[config.mk]
export PLATFORM = asap7
export DESIGN_NAME = cast_output_stage
export DESIGN_NICKNAME = d
export VERILOG_FILES = /design/src/rtl/cast_pkg.sv /design/src/rtl/cast_skid_buffer.sv /design/src/rtl/cast_output_stage.sv
export SDC_FILE = /design/constraint.sdc
export NUM_CORES = 1
export LEC_CHECK = 0
export BUFFER_PORTS_ARGS = -buffer_cell BUFx2_ASAP7_75t_R
export CORE_ASPECT_RATIO = 1.25
export CORE_MARGIN = 2
export CORE_UTILIZATION = 53
export CORNER = WC
export CTS_BUF_LIST = BUFx4_ASAP7_75t_R
export DETAILED_ROUTE_END_ITERATION = 10
export GPL_ROUTABILITY_DRIVEN = 0
export PLACE_DENSITY = 0.8
export SLEW_MARGIN = 20
export SYNTH_ARGS = -nofsm -noshare
export SYNTH_HDL_FRONTEND = slang
export SYNTH_SLANG_ARGS = --single-unit
[constraint.sdc]
# times in ps, capacitances in fF
create_clock -name clk_i -period 650 [get_ports clk_i]
set_input_delay 32.5 -clock clk_i [delete_from_list [all_inputs] [get_ports clk_i]]
set_output_delay 32.5 -clock clk_i [all_outputs]
set_load 2 [all_outputs]
[src/rtl/cast_pkg.sv]
//------------------------------------------------------------------------------
// cast_pkg
// Shared types and constants for the CAST router output path: flit type
// encoding, output-stage packet FSM states and the credit counter width.
// Revision: 1.0
//------------------------------------------------------------------------------
`default_nettype none

`ifndef DW
`define DW 32
`endif
`ifndef CAST_ROUTER_BUFFER_DEPTH_LOG
`define CAST_ROUTER_BUFFER_DEPTH_LOG 2
`endif

package cast_pkg;

  // Flit type, carried in the two most significant bits of every flit
  typedef enum logic [1:0] {
    FLIT_HEAD   = 2'b00,
    FLIT_BODY   = 2'b01,
    FLIT_TAIL   = 2'b10,
    FLIT_SINGLE = 2'b11
  } flit_type_t;

  // Packet tracking state of an output stage
  typedef enum logic {
    ST_IDLE = 1'b0,
    ST_BUSY = 1'b1
  } pkt_state_t;

  // Width of the exported credit counter
  localparam int CREDIT_W = 16;

  // Extract the flit type field from a flit
  function automatic flit_type_t get_flit_type(input logic [`DW-1:0] flit);
    return flit_type_t'(flit[`DW-1:`DW-2]);
  endfunction

endpackage

`default_nettype wire

[src/rtl/cast_skid_buffer.sv]
//------------------------------------------------------------------------------
// cast_skid_buffer
// Two-entry in-order flit buffer. Entry 0 always holds the oldest flit and is
// presented on data_o. Push and pop in the same cycle are supported at any
// occupancy where each is legal.
// Revision: 1.0
//------------------------------------------------------------------------------
`default_nettype none

module cast_skid_buffer #(
  parameter int WIDTH = 32
) (
  input  logic             clk_i,
  input  logic             rst_i,
  input  logic             accept_i,
  input  logic [WIDTH-1:0] data_i,
  input  logic             fire_i,
  output logic [WIDTH-1:0] data_o,
  output logic [1:0]       occupancy_o
);

  logic [WIDTH-1:0] entry0_q, entry0_d;
  logic [WIDTH-1:0] entry1_q, entry1_d;
  logic [1:0]       occ_q, occ_d;
  logic             do_push;
  logic             do_pop;

  // Next entry contents and occupancy from the push/pop handshakes
  always_comb begin
    entry0_d = entry0_q;
    entry1_d = entry1_q;
    occ_d    = occ_q;
    // Guard against illegal handshakes so the buffer can never corrupt itself
    do_push  = accept_i & (occ_q != 2'd2);
    do_pop   = fire_i & (occ_q != 2'd0);
    case ({do_push, do_pop})
      2'b10: begin
        if (occ_q == 2'd0) begin
          entry0_d = data_i;
        end else begin
          entry1_d = data_i;
        end
        occ_d = occ_q + 2'd1;
      end
      2'b01: begin
        entry0_d = entry1_q;
        occ_d    = occ_q - 2'd1;
      end
      2'b11: begin
        // Occupancy unchanged; the new flit lands behind whatever remains
        if (occ_q == 2'd1) begin
          entry0_d = data_i;
        end else begin
          entry0_d = entry1_q;
          entry1_d = data_i;
        end
      end
      default: begin
      end
    endcase
  end

  // Buffer state registers
  always_ff @(posedge clk_i) begin
    if (rst_i) begin
      entry0_q <= '0;
      entry1_q <= '0;
      occ_q    <= 2'd0;
    end else begin
      entry0_q <= entry0_d;
      entry1_q <= entry1_d;
      occ_q    <= occ_d;
    end
  end

  assign data_o      = entry0_q;
  assign occupancy_o = occ_q;

endmodule

`default_nettype wire

[src/rtl/cast_output_stage.sv]
//------------------------------------------------------------------------------
// cast_output_stage
// Router output stage: buffers crossbar flits in a two-entry skid buffer,
// gates the link with a downstream credit counter, tracks packet framing to
// flag protocol errors and pulses vc_release_o when a packet leaves.
// Revision: 1.0
//------------------------------------------------------------------------------
`default_nettype none

module cast_output_stage
  import cast_pkg::*;
#(
  parameter int CREDIT_MAX = 2**`CAST_ROUTER_BUFFER_DEPTH_LOG,
  parameter int isFC       = 0
) (
  input  logic                clk_i,
  input  logic                rst_i,
  input  logic                valid_i,
  input  logic [`DW-1:0]      data_i,
  output logic                ready_o,
  output logic                valid_o,
  output logic [`DW-1:0]      data_o,
  input  logic                ready_i,
  input  logic                credit_i,
  output logic                vc_release_o,
  output logic [CREDIT_W-1:0] credit_cnt_o,
  output logic                busy_o,
  output logic                err_o
);

  localparam logic [CREDIT_W-1:0] CREDIT_MAX_C = CREDIT_W'(CREDIT_MAX);
  localparam logic                FC_PORT      = (isFC != 0);

  logic [1:0]          occupancy;
  logic [`DW-1:0]      head_flit;
  logic                accept;
  logic                fire;
  flit_type_t          head_type;

  logic [CREDIT_W-1:0] credit_q, credit_d;
  pkt_state_t          state_q, state_d;
  logic                err_q, err_d;
  logic                release_q, release_d;
  logic                proto_err;
  logic                credit_ovf;

  // Ready depends on registered occupancy only, so no combinational path
  // from ready_i back to ready_o exists.
  assign ready_o = (occupancy != 2'd2);
  assign accept  = valid_i & ready_o;
  assign valid_o = (occupancy != 2'd0) & (credit_q != '0);
  assign fire    = valid_o & ready_i;
  assign data_o  = head_flit;
  assign head_type = get_flit_type(head_flit);

  cast_skid_buffer #(
    .WIDTH (`DW)
  ) u_skid (
    .clk_i       (clk_i),
    .rst_i       (rst_i),
    .accept_i    (accept),
    .data_i      (data_i),
    .fire_i      (fire),
    .data_o      (head_flit),
    .occupancy_o (occupancy)
  );

  // Credit counter: consume on fire, return on credit_i, saturate at max
  always_comb begin
    credit_d   = credit_q;
    credit_ovf = 1'b0;
    case ({fire, credit_i})
      2'b10: credit_d = credit_q - 1'b1;
      2'b01: begin
        if (credit_q == CREDIT_MAX_C) begin
          credit_ovf = 1'b1;
        end else begin
          credit_d = credit_q + 1'b1;
        end
      end
      default: begin
      end
    endcase
  end

  // Packet FSM next state; framing violations flag an error and hold state
  always_comb begin
    state_d   = state_q;
    proto_err = 1'b0;
    if (fire) begin
      case (state_q)
        ST_IDLE: begin
          case (head_type)
            FLIT_HEAD:   state_d = ST_BUSY;
            FLIT_SINGLE: state_d = ST_IDLE;
            // FC streams carry no headers, so a bare BODY/TAIL is legal there
            default:     proto_err = ~FC_PORT;
          endcase
        end
        ST_BUSY: begin
          case (head_type)
            FLIT_BODY: state_d = ST_BUSY;
            FLIT_TAIL: state_d = ST_IDLE;
            default:   proto_err = 1'b1;
          endcase
        end
        default: state_d = ST_IDLE;
      endcase
    end
  end

  // Sticky error and end-of-packet release pulse
  always_comb begin
    err_d     = err_q | proto_err | credit_ovf;
    release_d = fire & ((head_type == FLIT_TAIL) | (head_type == FLIT_SINGLE));
  end

  // FSM state register
  always_ff @(posedge clk_i) begin
    if (rst_i) begin
      state_q <= ST_IDLE;
    end else begin
      state_q <= state_d;
    end
  end

  // Credit, error and release registers
  always_ff @(posedge clk_i) begin
    if (rst_i) begin
      credit_q  <= CREDIT_MAX_C;
      err_q     <= 1'b0;
      release_q <= 1'b0;
    end else begin
      credit_q  <= credit_d;
      err_q     <= err_d;
      release_q <= release_d;
    end
  end

  assign credit_cnt_o = credit_q;
  assign busy_o       = (state_q == ST_BUSY);
  assign err_o        = err_q;
  assign vc_release_o = release_q;

endmodule

`default_nettype wire

[asap7_excerpts/config.mk]
# Excerpt of asap7/config.mk
# The design's config.mk overrides what is set with ?=.
export DONT_USE_CELLS          = *x1p*_ASAP7* *xp*_ASAP7*
export DONT_USE_CELLS          += SDF* ICG*
export IO_PLACER_H             ?= M4
export IO_PLACER_V             ?= M5
export MIN_ROUTING_LAYER       ?= M2
export MIN_CLK_ROUTING_LAYER   ?= M4
export MAX_ROUTING_LAYER       ?= M7
[asap7_excerpts/tech.lef]
# Excerpt of asap7/lef/asap7_tech_1x_201209.lef
LAYER M1
  TYPE ROUTING ;
  DIRECTION VERTICAL ;
  PITCH 0.036 ;
  WIDTH 0.018 ;
END M1
LAYER M2
  TYPE ROUTING ;
  DIRECTION HORIZONTAL ;
  WIDTH 0.018 ;
  PITCH 0.045 0.036 ;
END M2
LAYER M3
  TYPE ROUTING ;
  DIRECTION VERTICAL ;
  PITCH 0.036 ;
  WIDTH 0.018 ;
END M3
LAYER M4
  TYPE ROUTING ;
  DIRECTION HORIZONTAL ;
  PITCH 0.048 ;
  WIDTH 0.024 ;
END M4
LAYER M5
  TYPE ROUTING ;
  DIRECTION VERTICAL ;
  PITCH 0.048 ;
  WIDTH 0.024 ;
END M5
LAYER M6
  TYPE ROUTING ;
  DIRECTION HORIZONTAL ;
  PITCH 0.064 ;
  WIDTH 0.032 ;
END M6
LAYER M7
  TYPE ROUTING ;
  DIRECTION VERTICAL ;
  PITCH 0.064 ;
  WIDTH 0.032 ;
  TYPE ROUTING ;
  DIRECTION VERTICAL ;
END M7
# Excerpt of asap7/lef/asap7sc7p5t_28_R_1x_220121a.lef
SITE asap7sc7p5t
  CLASS CORE ;
  SIZE 0.054 BY 0.270 ;
END asap7sc7p5t
[asap7_excerpts/setRC.tcl]
# Excerpt of asap7/setRC.tcl
# kohm/um and fF/um, for estimates until the routed wires are extracted.
set_layer_rc -layer M2 -resistance 4.62311E-02 -capacitance 1.84542E-01
set_layer_rc -layer M3 -resistance 3.63251E-02 -capacitance 1.53955E-01
set_layer_rc -layer M4 -resistance 2.03083E-02 -capacitance 1.89434E-01
set_layer_rc -layer M5 -resistance 1.93005E-02 -capacitance 1.71593E-01
set_layer_rc -layer M6 -resistance 1.18619E-02 -capacitance 1.76146E-01
set_layer_rc -layer M7 -resistance 1.25311E-02 -capacitance 1.47030E-01
set_wire_rc -signal -resistance 3.23151E-02 -capacitance 1.73323E-01
set_wire_rc -clock -resistance 5.13971E-02 -capacitance 1.44549E-01
[asap7_excerpts/cells.lib]
/* Excerpt of the cell library that the flow read, with its values unchanged. Cells: for some kinds
   of gate, the type with the most total area after synthesis of the first run. It also covers part
   of the worst setup path after synthesis of the first run. Some of that path's arcs have their
   delay table, with only the index points near the path's slews and loads. Where several tables fit
   an arc's edges, the slowest sets its delay; tables that set no delay on this path are left out.
   All files have the units and conditions of the first. Everything else is left out. */
/* asap7/lib/NLDM/asap7sc7p5t_INVBUF_RVT_SS_nldm_220122.lib.gz */
library (asap7sc7p5t_INVBUF_RVT_SS_nldm_211120) {
  delay_model : table_lookup;
  capacitive_load_unit (1,ff);
  leakage_power_unit : "1pW";
  time_unit : "1ps";
  voltage_unit : "1V";
  nom_temperature : 100;
  nom_voltage : 0.63;
  operating_conditions (PVT_0P63V_100C) {
    process : 1;
    temperature : 100;
    voltage : 0.63;
  }
  lu_table_template (delay_template_7x7_x1) {
    variable_1 : input_net_transition;
    variable_2 : total_output_net_capacitance;
  }
  cell (BUFx2_ASAP7_75t_R) {
    area : 0.0729;
    leakage_power () {
      value : 1885.9;
    }
    pin (Y) {
      direction : output;
      function : "A";
    }
    pin (A) {
      direction : input;
      capacitance : 0.5065;
    }
  }
  cell (INVx3_ASAP7_75t_R) {
    area : 0.0729;
    pin (Y) {
      direction : output;
      function : "!A";
      timing () {
        related_pin : "A";
        timing_sense : negative_unate;
        timing_type : combinational;
        cell_rise (delay_template_7x7_x1) {
          index_1 ("20, 40, 80");
          index_2 ("1.44, 2.88, 5.76, 11.52");
          values ( \
            "12.6526, 16.4988, 22.6516, 35.0887", \
            "16.6741, 22.0196, 30.0672, 42.6919", \
            "21.7425, 29.1648, 40.5314, 56.9898" \
          );
        }
      }
    }
    pin (A) {
      direction : input;
      capacitance : 1.64217;
    }
  }
}
/* asap7/lib/NLDM/asap7sc7p5t_OA_RVT_SS_nldm_211120.lib.gz */
library (asap7sc7p5t_OA_RVT_SS_nldm_211120) {
  lu_table_template (delay_template_7x7_x1) {
    variable_1 : input_net_transition;
    variable_2 : total_output_net_capacitance;
  }
  cell (OA211x2_ASAP7_75t_R) {
    area : 0.11664;
    leakage_power () {
      value : 2244.72;
    }
    pin (Y) {
      direction : output;
      function : "(A1 * B * C) + (A2 * B * C)";
    }
    pin (A1) {
      direction : input;
      capacitance : 0.452518;
    }
    pin (A2) {
      direction : input;
      capacitance : 0.481403;
    }
    pin (B) {
      direction : input;
      capacitance : 0.364942;
    }
    pin (C) {
      direction : input;
      capacitance : 0.375156;
    }
  }
  cell (OAI21x1_ASAP7_75t_R) {
    area : 0.11664;
    pin (Y) {
      direction : output;
      function : "(!A1 * !A2) + (!B)";
      timing () {
        related_pin : "B";
        timing_sense : negative_unate;
        timing_type : combinational;
        when : "(!A1 * A2)";
        cell_fall (delay_template_7x7_x1) {
          index_1 ("20, 40");
          index_2 ("0.72, 1.44");
          values ( \
            "16.2831, 19.6217", \
            "21.2404, 25.5968" \
          );
        }
      }
    }
    pin (A1) {
      direction : input;
      capacitance : 1.02824;
    }
    pin (A2) {
      direction : input;
      capacitance : 0.874367;
    }
    pin (B) {
      direction : input;
      capacitance : 1.16756;
    }
  }
}
/* asap7/lib/NLDM/asap7sc7p5t_SEQ_RVT_SS_nldm_220123.lib */
library (asap7sc7p5t_SEQ_RVT_SS_nldm_220123) {
  lu_table_template (delay_template_7x7) {
    variable_1 : input_net_transition;
    variable_2 : total_output_net_capacitance;
  }
  cell (DFFHQNx1_ASAP7_75t_R) {
    area : 0.2916;
    leakage_power () {
      value : 3148.24;
    }
    pin (QN) {
      direction : output;
      function : "IQN";
      timing () {
        related_pin : "CLK";
        timing_sense : non_unate;
        timing_type : rising_edge;
        cell_rise (delay_template_7x7) {
          index_1 ("5, 10");
          index_2 ("2.88, 5.76, 11.52");
          values ( \
            "89.0468, 110.158, 148.157", \
            "90.8545, 111.962, 149.964" \
          );
        }
      }
    }
    pin (CLK) {
      direction : input;
      capacitance : 0.446638;
    }
    pin (D) {
      direction : input;
      capacitance : 0.524726;
    }
    ff (IQN,IQNN) {
      clocked_on : "CLK";
      next_state : "!D";
    }
  }
}
/* asap7/lib/NLDM/asap7sc7p5t_SIMPLE_RVT_SS_nldm_211120.lib.gz */
library (asap7sc7p5t_SIMPLE_RVT_SS_nldm_211120) {
  lu_table_template (delay_template_7x7_x1) {
    variable_1 : input_net_transition;
    variable_2 : total_output_net_capacitance;
  }
  cell (AND2x4_ASAP7_75t_R) {
    area : 0.1458;
    pin (Y) {
      direction : output;
      function : "(A * B)";
      timing () {
        related_pin : "B";
        timing_sense : positive_unate;
        timing_type : combinational;
        cell_rise (delay_template_7x7_x1) {
          index_1 ("20, 40");
          index_2 ("2.88, 5.76");
          values ( \
            "31.7077, 37.3114", \
            "37.8685, 43.4613" \
          );
        }
      }
    }
    pin (A) {
      direction : input;
      capacitance : 0.952813;
    }
    pin (B) {
      direction : input;
      capacitance : 0.914873;
    }
  }
  cell (FAx1_ASAP7_75t_R) {
    area : 0.20412;
    pin (CON) {
      direction : output;
      function : "(!A * !B) + (!A * !CI) + (!B * !CI)";
      timing () {
        related_pin : "CI";
        timing_sense : negative_unate;
        timing_type : combinational;
        when : "(A * !B)";
        cell_fall (delay_template_7x7_x1) {
          index_1 ("20, 40, 80");
          index_2 ("0.72, 1.44");
          values ( \
            "24.8813, 31.3667", \
            "31.6799, 38.2585", \
            "41.8858, 50.4605" \
          );
        }
      }
    }
    pin (SN) {
      direction : output;
      function : "(A * B * !CI) + (A * !B * CI) + (!A * B * CI) + (!A * !B * !CI)";
    }
    pin (A) {
      direction : input;
      capacitance : 1.68142;
    }
    pin (B) {
      direction : input;
      capacitance : 1.83977;
    }
    pin (CI) {
      direction : input;
      capacitance : 1.3961;
    }
  }
  cell (NAND2x1_ASAP7_75t_R) {
    area : 0.08748;
    leakage_power () {
      value : 1019.9;
    }
    pin (Y) {
      direction : output;
      function : "(!A) + (!B)";
    }
    pin (A) {
      direction : input;
      capacitance : 0.924899;
    }
    pin (B) {
      direction : input;
      capacitance : 0.924444;
    }
  }
  cell (XNOR2x1_ASAP7_75t_R) {
    area : 0.17496;
    pin (Y) {
      direction : output;
      function : "(A * B) + (!A * !B)";
      timing () {
        related_pin : "B";
        timing_sense : negative_unate;
        timing_type : combinational;
        when : "!A";
        cell_rise (delay_template_7x7_x1) {
          index_1 ("10, 20, 40, 80");
          index_2 ("0.72, 1.44");
          values ( \
            "16.0648, 20.7886", \
            "18.6137, 23.3377", \
            "22.6811, 28.1263", \
            "28.1517, 34.8393" \
          );
        }
      }
    }
    pin (A) {
      direction : input;
      capacitance : 1.3931;
    }
    pin (B) {
      direction : input;
      capacitance : 1.40192;
    }
  }
}
Word-level counts from Yosys, hierarchy flattened
Index checks and enable logic that the tools add are counted.

Flip-flop bits (word level): 85. Input bits: 37. Output and inout bits: 53.

$add $sub $neg: 4. Equality and inequality tests: 15. Muxes and demuxes: 18. Bitwise logic cells: 10. Reductions and logical operators: 13.

Operators by type and width (count): $mux 32 (4); $pmux 32 s3 (1); $pmux 32 s2 (1); $pmux 16 s2 (1); $add 16x1->16 const B (1); $eq 16x3->1 const B (1); $mux 16 (1); $reduce_bool 16->1 (1); $sub 16x1->16 const B (1); $eq 2x2->1 const B (5); $eq 2x1->1 const B (4); $ne 2x2->1 const B (4); $reduce_bool 2->1 (4); $mux 1 (7); $and 1x1->1 (6); $logic_not 2->1 (2); $pmux 1 s2 (2); $pmux 2 s2 (1); $reduce_and 2->1 (2); $reduce_or 2->1 (2); $or 1x1->1 (3); $reduce_and 3->1 (1); $reduce_bool 3->1 (1); $add 2x1->2 const B (1); other kinds (3) (3).

Depth between registers and ports, before layout
Gate-level depths: netlist of the first run.

Depth in word-level cells: 7. Gate-level depth with buffers: 16. Depth with buffers taken out: 13.

Cells and area by module
From an unflattened synthesis of the first run, not the netlist that was laid out.

Cells, all modules: 544. Area total of the unflattened synthesis: 70.538 um2.

By module, submodules not included: cast_skid_buffer (times used 1, cells an instance 338, area an instance 46.583 um2, seq. area each 19.246 um2); cast_output_stage (times used 1, cells an instance 206, area an instance 23.955 um2, seq. area each 5.540 um2).

Worst setup path before layout of the first run
Ideal clock, no wire load.

Path type: register -> register. Start point: reg credit_q[0], in the netlist credit_cnt_o[0]. End point: reg credit_q[14], in the netlist credit_cnt_o[14]. Library setup time: 27.6 ps. Data arrival time: 688.7 ps. Setup slack: -66.3 ps. Cell stages (with the launch flop): 16. Cells stage by stage: DFFHQNx1 -> AND4x2 -> AND4x2 -> BUFx6f -> OAI21x1 -> INVx3 -> BUFx4f -> FAx1 -> INVx1 -> AND2x2 -> AND4x2 -> AO21x1 -> OAI21x1 -> OA33x2 -> XNOR2x1 -> AND2x4.

Cells in the longest elaborated chain, start to end: 6.

RTL lines: start: declaration (line cast_output_stage.sv:40) `logic [CREDIT_W-1:0] credit_q, credit_d;`; start signal: assignment (line cast_output_stage.sv:134) `credit_q <= credit_d;`; branches (longest 6 deep; another with $add 16x1->16).

Parallel ways; which one is timed is not known. The select of a mux whose other input is x is not followed. A chain may end at the register's enable or synchronous reset.

Worst setup path after layout of the first run
Start point: reg credit_q[15], in the netlist credit_cnt_o[15]. End point: reg credit_q[14], in the netlist credit_cnt_o[14].

Cells in the longest elaborated chain, start to end: 6.

RTL lines: $reduce_bool 16->1 (line cast_output_stage.sv:51) `assign valid_o = (occupancy != 2'd0) & (credit_q != '0);`; $and 1x1->1 (line cast_output_stage.sv:51); $and 1x1->1 (line cast_output_stage.sv:52) `assign fire = valid_o & ready_i;`; $eq 2x1->1 / $eq 2x2->1 (equally long branches) (line cast_output_stage.sv:72) `case ({fire, credit_i})`; $ne 2x2->1 (no line) / $reduce_bool 2->1 (equally long branches); $reduce_and 2->1 (no line).

Several ways; a longest one is shown, not always the timed one.

The excerpt's cells in the synthesized netlist of the first run
Instances and area: DFFHQNx1 (count 85, area of all instances 24.786 um2); OA211x2 (count 67, area of all instances 7.815 um2); NAND2x1 (count 71, area of all instances 6.211 um2); BUFx2 (count 62, area of all instances 4.520 um2); XNOR2x1 (count 5, area of all instances 0.875 um2); OAI21x1 (count 7, area of all instances 0.816 um2); AND2x4 (count 4, area of all instances 0.583 um2); FAx1 (count 1, area of all instances 0.204 um2); INVx3 (count 1, area of all instances 0.073 um2); other types (31) (count 263, area of all instances 23.430 um2); all cells (count 566, area of all instances 69.313 um2).

Cell delays on the worst setup path before layout of the first run
Ideal clock, no wire load.

Path type: register -> register. Clock arrival at the launching flip-flop: 0.0 ps.

Arcs: DFFHQNx1 (arc CLK -> QN, transitions rise -> rise, input transition 0.0 ps, load capacitance 4.46 fF, cell delay 98.9 ps); AND4x2 (arc A -> Y, transitions rise -> rise, input transition 79.9 ps, load capacitance 2.08 fF, cell delay 71.8 ps); AND4x2 (arc B -> Y, transitions rise -> rise, input transition 32.1 ps, load capacitance 1.12 fF, cell delay 54.7 ps); BUFx6f (arc A -> Y, transitions rise -> rise, input transition 24.0 ps, load capacitance 6.70 fF, cell delay 32.2 ps); OAI21x1 (arc A1 -> Y, transitions rise -> fall, input transition 22.2 ps, load capacitance 4.13 fF, cell delay 30.4 ps); INVx3 (arc A -> Y, transitions fall -> rise, input transition 59.3 ps, load capacitance 5.54 fF, cell delay 34.4 ps); BUFx4f (arc A -> Y, transitions rise -> rise, input transition 41.5 ps, load capacitance 6.62 fF, cell delay 42.5 ps); FAx1 (arc CI -> CON, transitions rise -> fall, input transition 29.9 ps, load capacitance 1.10 fF, cell delay 31.7 ps); INVx1 (arc A -> Y, transitions fall -> rise, input transition 52.9 ps, load capacitance 2.45 fF, cell delay 37.7 ps); AND2x2 (arc B -> Y, transitions rise -> rise, input transition 47.4 ps, load capacitance 1.56 fF, cell delay 41.3 ps); AND4x2 (arc C -> Y, transitions rise -> rise, input transition 20.2 ps, load capacitance 0.53 fF, cell delay 50.2 ps); AO21x1 (arc A2 -> Y, transitions rise -> rise, input transition 19.7 ps, load capacitance 1.17 fF, cell delay 32.4 ps); OAI21x1 (arc B -> Y, transitions rise -> fall, input transition 24.1 ps, load capacitance 0.50 fF, cell delay 16.2 ps); OA33x2 (arc A3 -> Y, transitions fall -> fall, input transition 16.1 ps, load capacitance 1.40 fF, cell delay 62.9 ps); XNOR2x1 (arc B -> Y, transitions fall -> rise, input transition 26.7 ps, load capacitance 0.91 fF, cell delay 21.3 ps); AND2x4 (arc B -> Y, transitions rise -> rise, input transition 29.2 ps, load capacitance 0.52 fF, cell delay 30.0 ps).

Data arrival time: 688.7 ps. Required time: 622.4 ps. Setup slack: -66.3 ps.

==> run metrics, run 1 <==
status=finished, final reports clean; Clk pin slew, worst setup/hold paths=36 ps; clock buffers created by TritonCTS=9; number of instances in the placed design=698; Detail Route M4 WL=143 um; leak pwr=993.5 nW; RSZ-0062 raised after global routing=no; max-capacitance violation count=0; type of origin of the critical path=flop; top fanout value on the critical path=4; part of the power in registers=0.355; global routing usage summed across all routing layers=0.07256; Initial DRT Pass Iterations=4; endpoint required time on the critical path=722 ps; Fin Clk Skew=5.654 ps; final count of hold timing violations=0; H-tree levels=3; sum of overflow across all layers after global routing=0; via count=5,115; Pwr Total=0.5364 mW; clock period minus final worst setup slack=609.3 ps; Final Max Slew Viols=0; combinational power share=0.530; area of the mapped netlist=69.31 um2; cell count after synthesis=566; number of ports placed on the die boundary=90; Non-Filler Instances=745; max frequency=1.641 GHz; Die ar.=238.8 um2; Hold Crit Class=input port to flop; Yosys warning count=1; setup TNS=0 ps; hold endpoint=credit_cnt_o[13]; row count=46; measured slew at the worst slew-check pin=206.9 ps; sequential share of the synthesized area=0.3576; DPL Wire Length=1029 um; clock sink total=85; minimum hold slack=10.82 ps; final standard cell utilization of the core=0.6229; Worst Reg2Reg Path Length in Cells=13; start point of the worst min-delay path=rst_i; syn nets=604; routed wl M3=709 um; M2 routed wirelength after detailed routing=523 um; Worst slew margin=0.3535; CP Buf/Inv Count=2; total DRC errors in the routed layout=0; nature of the critical path endpoint=flop; number of diodes added for antenna fixing=0; worst-path cell chain=AND4x1 -> AND4x2 -> OAI21x1 -> INVx3 -> FAx1 -> INVx1 -> AND2x2 -> AND4x2 -> AO21x1 -> OAI21x1 -> OA33x2 -> XNOR2x1 -> AND2x4; total of flip-flops plus latches after synthesis=85; total power density per cell area=6830 nW/um2; number of resized instances in the post-cts repair step=0; Int Pwr=0.3375 mW; remaining antenna violation count after routing=0; origin of the critical flop-to-flop path=credit_cnt_o[15]; count of cell types in the netlist=40; proportion of layout cells with a drive suffix above 1=0.4900; starting density of the core=0.5497; nets=689; number of vias per cell=6.866; buffers added on ports=89; Total Wirelength=1431 um; worst setup slack for register-to-register paths=41 ps; family with the most delay on the worst path=simple AND/OR/NAND/NOR gates; vias in the first global route=4,912; TritonCTS clock tree=built; number of buffers between clock root and the deepest sink=2; end of the worst register-to-register path=credit_cnt_o[14]; dominant synthesized flop cell=DFFHQNx1; cell chosen for the clock root=BUFx4; area of the core region=126.1 um2; Post-synth ARST share=0; Post-Synthesis Mean Instance Area=0.1225 um2; average wire per cell in the routed design=1.921 um; largest net degree at the start of global routing=65; switching share of power=0.3690; IR Drop Worst-Case VDD=2.499 mV; ratio of final minimum period to clock period=0.9374; Detailed Route Iter0 Violations=139; power spent charging and discharging nets=0.1980 mW; clock latency at the later pin of the worst-skew pair=91 ps; setup violators final=0; global-route wire length before repair=2321 um; post-synthesis to final-layout area growth=13.32%; Chip Width=14.23 um; max incr delay on CP=102 ps; Slowest cell on crit path=DFFHQNx1; Crit Path Category=flop to flop; Die H=16.79 um; Clock power frac=0.115; worst hold path stage count=4; endpoint arrival time on the critical path=681 ps
[synthesized netlist by cell type (all sizes together), types with 2 or more instances]
library cell  number  share of area
AO32               2         0.0034
AND5               3         0.0050
OR4                8          0.012
OAI21              7          0.012
NAND2             71          0.090
DFFHQN            85           0.36
NOR2              43          0.055
AOI211             2         0.0050
OA21              45          0.066
OR2                3         0.0042
AND3              11          0.014
OR3                9          0.012
AOI21              3         0.0050
AND4              13          0.020
AO21              18          0.023
BUF               75          0.084
XNOR2             16          0.038
INV               60          0.038
OR5                2         0.0034
OA211             67           0.11
AND2              16          0.024
[layout make-up]
cell class                 count  area (um2)
sequential                    85       24.79
multi-input combinational    346       36.06
fill                         690       47.55
timing repair buffer         149       11.10
clock buffer                  10       1.021
clock inverter                 3      0.2041
inverter                      60       2.697
tap                           92       2.683
[what timing repair did]
item / in CTS / in global routing
hold buffers: 34 / 0
setup buffers: 0 / 0
endpoints found under the hold margin: 35 / 0
[stage by stage]
step | setup slack (ps) | instance area (um2)
floorplan | -52.02 | 69.34
global placement | 56.39 | 74.84
detailed placement | 48.00 | 74.84
CTS | 43.35 | 78.54
global route | 23.01 | 78.54
finish | 40.66 | 78.54
[worst register-to-register path, delay by kind of cell (launching register included)]
family                   cells  stage delay, ps
XOR/XNOR                     1              22
adder cells (fa/ha/maj)      1              31
buffers and inverters        2              58
AND/OR/NAND/NOR              5             238
flip-flops                   1             102
AO/OA/AOI/OAI                4             139
[worst max path at each step]
stage / from / to / slack, ps / cells after the start
6_report: credit_cnt_o[15] / credit_cnt_o[14] / 41 / 13
5_1_grt: credit_cnt_o[15] / credit_cnt_o[14] / 23 / 13
4_1_cts: credit_cnt_o[15] / credit_cnt_o[14] / 43 / 13
3_5_place_dp: credit_cnt_o[15] / credit_cnt_o[14] / 48 / 13
3_3_place_gp: credit_cnt_o[15] / credit_cnt_o[14] / 56 / 13
2_1_floorplan: credit_cnt_o[1] / credit_cnt_o[14] / -52 / 15
[layer usage]
metal,GRT usage,part of all wire
M4,0.02740,0.10
M3,0.1461,0.50
M6,0,0
M2,0.1556,0.37
M5,0.02322,0.038
M7,0,0
[state kept, by name (all words and copies together), names as in the netlist]
signal	count
u_skid.data_o	32
u_skid.entry1_q	32
credit_cnt_o	16
u_skid.occupancy_o	2
busy_o	1
err_o	1
vc_release_o	1
[logic make-up (layout without fill, tap and decap cells)]
family,count (synthesis),after routing,synth area share
AOI/OAI and AO/OA,147,147,0.2335
xor gates and xnor gates,17,17,0.04039
adders and majority gates,1,1,0.002945
buffers and inverters,135,222,0.1226
DFF,85,85,0.3576
and+or+nand+nor,181,181,0.2430
[cell usage in the layout, fill, tap and decap left out, types with 8 or more instances in the layout]
cell        n
BUFx2     145
DFFHQNx1   85
NAND2x1    71
OA211x2    67
INVx1      57
OA21x2     45
NOR2x1     42
AO21x1     16
AND2x2     12
AND3x1     11
XNOR2x2    11
BUFx4      10
AND4x1      9
OR3x1       8
[power by group through the flow]
stage	sequential, mW	combinational [mW]	clock, mW
2_1_floorplan	0.197	0.238	0
4_1_cts	0.190	0.285	0.0627
5_1_grt	0.192	0.299	0.0664
3_5_place_dp	0.196	0.281	0
3_3_place_gp	0.195	0.279	0
6_report	0.190	0.285	0.0615
Note: power is estimated with default switching activity, not from simulation.
==> run 2, diff against run 1 <==
ABC_AREA = 1   (was unset)
CORE_UTILIZATION = 54   (was 53)
==> run 2 against run 1 <==
- clock skew rose by 0.82 ps
- largest cell class unchanged
- worst hold slack better by 4.3 ps
- die area grew 7.0%
- setup slack better by 5.9 ps
- clock-buffer cell count did not move
- sequential share of layout area fell by 3.0 points
- non-clock buffer count is 16 lower
- first-iteration DRC count up 19%
- combinational power rose by 11%
- wire length is 7.8% higher
- largest power group unchanged
- critical path type unchanged
- via count rose by 7.7%
==> run metrics, run 2 <==
largest net degree at the start of global routing=65 (unchanged); cell chosen for the clock root=BUFx4; number of fill cells=739 (+7.1%); clock buffers created by TritonCTS=9 (unchanged); nature of the critical path endpoint=flop; most common cell after layout, fill and taps aside=INVx1; Yosys warning count=1 (unchanged); sum of overflow across all layers after global routing=0 (unchanged); Int Pwr=0.3361 mW (-0.41%); Clock power frac=0.125 (+0.010); count of cell types in the netlist=30 (-25%); area of the core region=137.9 um2 (+9.3%); area of the mapped netlist=77.35 um2 (+12%); ratio of final minimum period to clock period=0.9283 (-0.009111); post-synthesis to final-layout area growth=12.33%; DPL Wire Length=1150 um (+12%); Die H=17.38 um (+3.5%); leading cell types in the layout, fill and taps excluded=149 x INVx1, 126 x BUFx2, 85 x DFFHQNx1; Chip Width=14.70 um (+3.3%); H-tree levels=3 (unchanged); proportion of layout cells with a drive suffix above 1=0.3209 (-0.1692); Yosys top cell by area=DFFHQNx1; sequential share of the synthesized area=0.3205 (-0.03714); starting density of the core=0.5610 (+0.01130); endpoint required time on the critical path=726 ps (+4 ps); row count=48 (+4.3%); via count=5,510 (+7.7%); RSZ-0062 raised after global routing=no; number of diodes added for antenna fixing=0 (unchanged); dominant synthesized flop cell=DFFHQNx1; clock sink total=85 (unchanged); Non-Filler Instances=872 (+17%); total of flip-flops plus latches after synthesis=85 (unchanged); setup TNS=0 ps (unchanged); largest cells by area after synthesis=DFFHQNx1 32%, AO21x1 9.6%, AOI21x1 9.2%, INVx1 8.5%, NAND2x1 6.7%; buffers added on ports=89 (unchanged); TritonCTS clock tree=built; number of instances in the placed design=824 (+18%); M2 routed wirelength after detailed routing=558 um (+6.7%); nets=809 (+17%); final count of hold timing violations=0 (unchanged); Post-Synthesis Mean Instance Area=0.1116 um2 (-8.9%); Final Max Slew Viols=0 (unchanged); Detailed Route Iter0 Violations=165 (+19%); number of ports placed on the die boundary=90 (unchanged); Initial DRT Pass Iterations=3 (-1); type of origin of the critical path=flop; Crit Path Category=flop to flop; global routing usage summed across all routing layers=0.07494 (+0.002379); IR Drop Worst-Case VDD=3.766 mV (+51%); status=finished, final reports clean; power spent charging and discharging nets=0.2429 mW (+23%); Worst slew margin=0.2580 (-0.09553); setup violators final=0 (unchanged); Fin Clk Skew=6.472 ps (+0.8174 ps); most common cell in the netlist=INVx1; routed wl M3=791 um (+12%); Clk pin slew, worst setup/hold paths=44 ps (+7 ps); cell count after synthesis=693 (+22%); max-capacitance violation count=0 (unchanged); leak pwr=967.4 nW (-2.6%); top fanout value on the critical path=22 (+18); vias in the first global route=5,440 (+11%); syn nets=731 (+21%); switching share of power=0.4188 (+0.04977); total DRC errors in the routed layout=0 (unchanged); part of the power in registers=0.333 (-0.022); max frequency=1.657 GHz (+0.98%); clock latency at the later pin of the worst-skew pair=96 ps (+5 ps); start point of the worst min-delay path=data_i[10]; combinational power share=0.543 (+0.013); area share of the largest cell type after synthesis=0.3205 (-0.03714); Die ar.=255.6 um2 (+7.0%); origin of the critical flop-to-flop path=credit_cnt_o[12]; endpoint arrival time on the critical path=679 ps (-2 ps); number of vias per cell=6.319 (-8.0%); source of the critical timing path=credit_cnt_o[12]; global-route wire length before repair=2540 um (+9.4%); ranking of synthesized cells by instance count=151 x INVx1, 85 x AO21x1, 85 x DFFHQNx1; measured slew at the worst slew-check pin=237.4 ps (+30.57 ps); Detail Route M4 WL=135 um (-5.6%); clock period minus final worst setup slack=603.4 ps (-5.922 ps); Post-synth ARST share=0 (unchanged); Total Wirelength=1543 um (+7.8%); remaining antenna violation count after routing=0 (unchanged); total power density per cell area=6675 nW/um2 (-2.3%); number of buffers between clock root and the deepest sink=2 (unchanged); average wire per cell in the routed design=1.769 um (-7.9%); Hold Crit Class=input port to flop
==> run 2: changes by cell type after synthesis, moves of 24 or more <==
cell,delta
AO21x1,+67
AOI21x1,+58
INVx1,+93
OA211x2,-33
OA21x2,-27
XOR2x2,+24
==> run 2: power groups by stage <==
stage          Clock (mW)  Sequential, mW  Combinational [mW]
5_1_grt            0.0772           0.195               0.333
3_3_place_gp            0           0.198               0.309
2_1_floorplan           0           0.197               0.267
6_report           0.0723           0.193               0.315
3_5_place_dp            0           0.198               0.313
4_1_cts            0.0728           0.193               0.317
==> run 2: cell families after synthesis <==
| kind of cell | share of synthesized area |
|---|---|
| buf+inv | 0.1529 |
| compound gates | 0.2861 |
| simple gates | 0.1704 |
| flops | 0.3205 |
| xor+xnor | 0.06748 |
| fa+ha+maj | 0.002639 |
==> run 2: timing repair <==
action,CTS,global route
setup endpoints to repair,0,0
hold endpoints to repair,32,0
hold buffers,32,0
gates resized for setup,0,0
setup buffers,0,0
==> run 2: routing by layer <==
layer | vias to the layer above | share of wire | track usage
M1 | 2277 | - | -
M2 | 2935 | 0.36 | 0.1510
M3 | 238 | 0.51 | 0.1599
M4 | 60 | 0.087 | 0.02755
M5 | 0 | 0.037 | 0.02359
M6 | 0 | 0 | 0
M7 | - | 0 | 0
==> run 2: layout make-up <==
cell class / count / area (um2) / area share
clock buffers: 10 / 1.021 / 0.01175
clock inverters: 6 / 0.7727 / 0.008894
inverters: 152 / 6.692 / 0.07703
multi-input cells: 390 / 40.75 / 0.4690
flip-flops and latches: 85 / 24.79 / 0.2853
well taps: 96 / 2.799 / 0.03222
repair buffers: 133 / 10.06 / 0.1158
==> run 2: metrics by stage <==
step                      power (mW)    util  setup WS, ps  hold slack [ps]  instance area [um2]
after floorplan               0.4640       -         48.00            69.54                77.35
after global placement        0.5066  0.6003         59.07            97.68                82.76
after detailed placement      0.5111  0.6003         51.41            98.73                82.76
after CTS                     0.5824  0.6302         46.67            12.82                86.88
after global routing          0.6048  0.6302         18.49            9.452                86.88
final                         0.5800  0.6302         46.59            15.07                86.88
==> run 2: worst paths after layout <==
kind	slack, ps	endpoint	depth (start not counted)
max	47	credit_cnt_o[1]	12
min	15	u_skid.data_o[10]	5
max reg2reg	47	credit_cnt_o[1]	12
min reg2reg	99	u_skid.data_o[22]	2
==> run 2: critical path, cell delays in order, from the launching register on <==
cell	delay, ps
DFFHQNx1	119
NAND2x2	24
NOR2x1	23
NAND2x1	22
INVx1	23
AOI21x1	26
AOI21x1	31
BUFx3	52
AND3x1	48
AO21x1	31
BUFx2	88
OA21x2	62
OA21x2	32
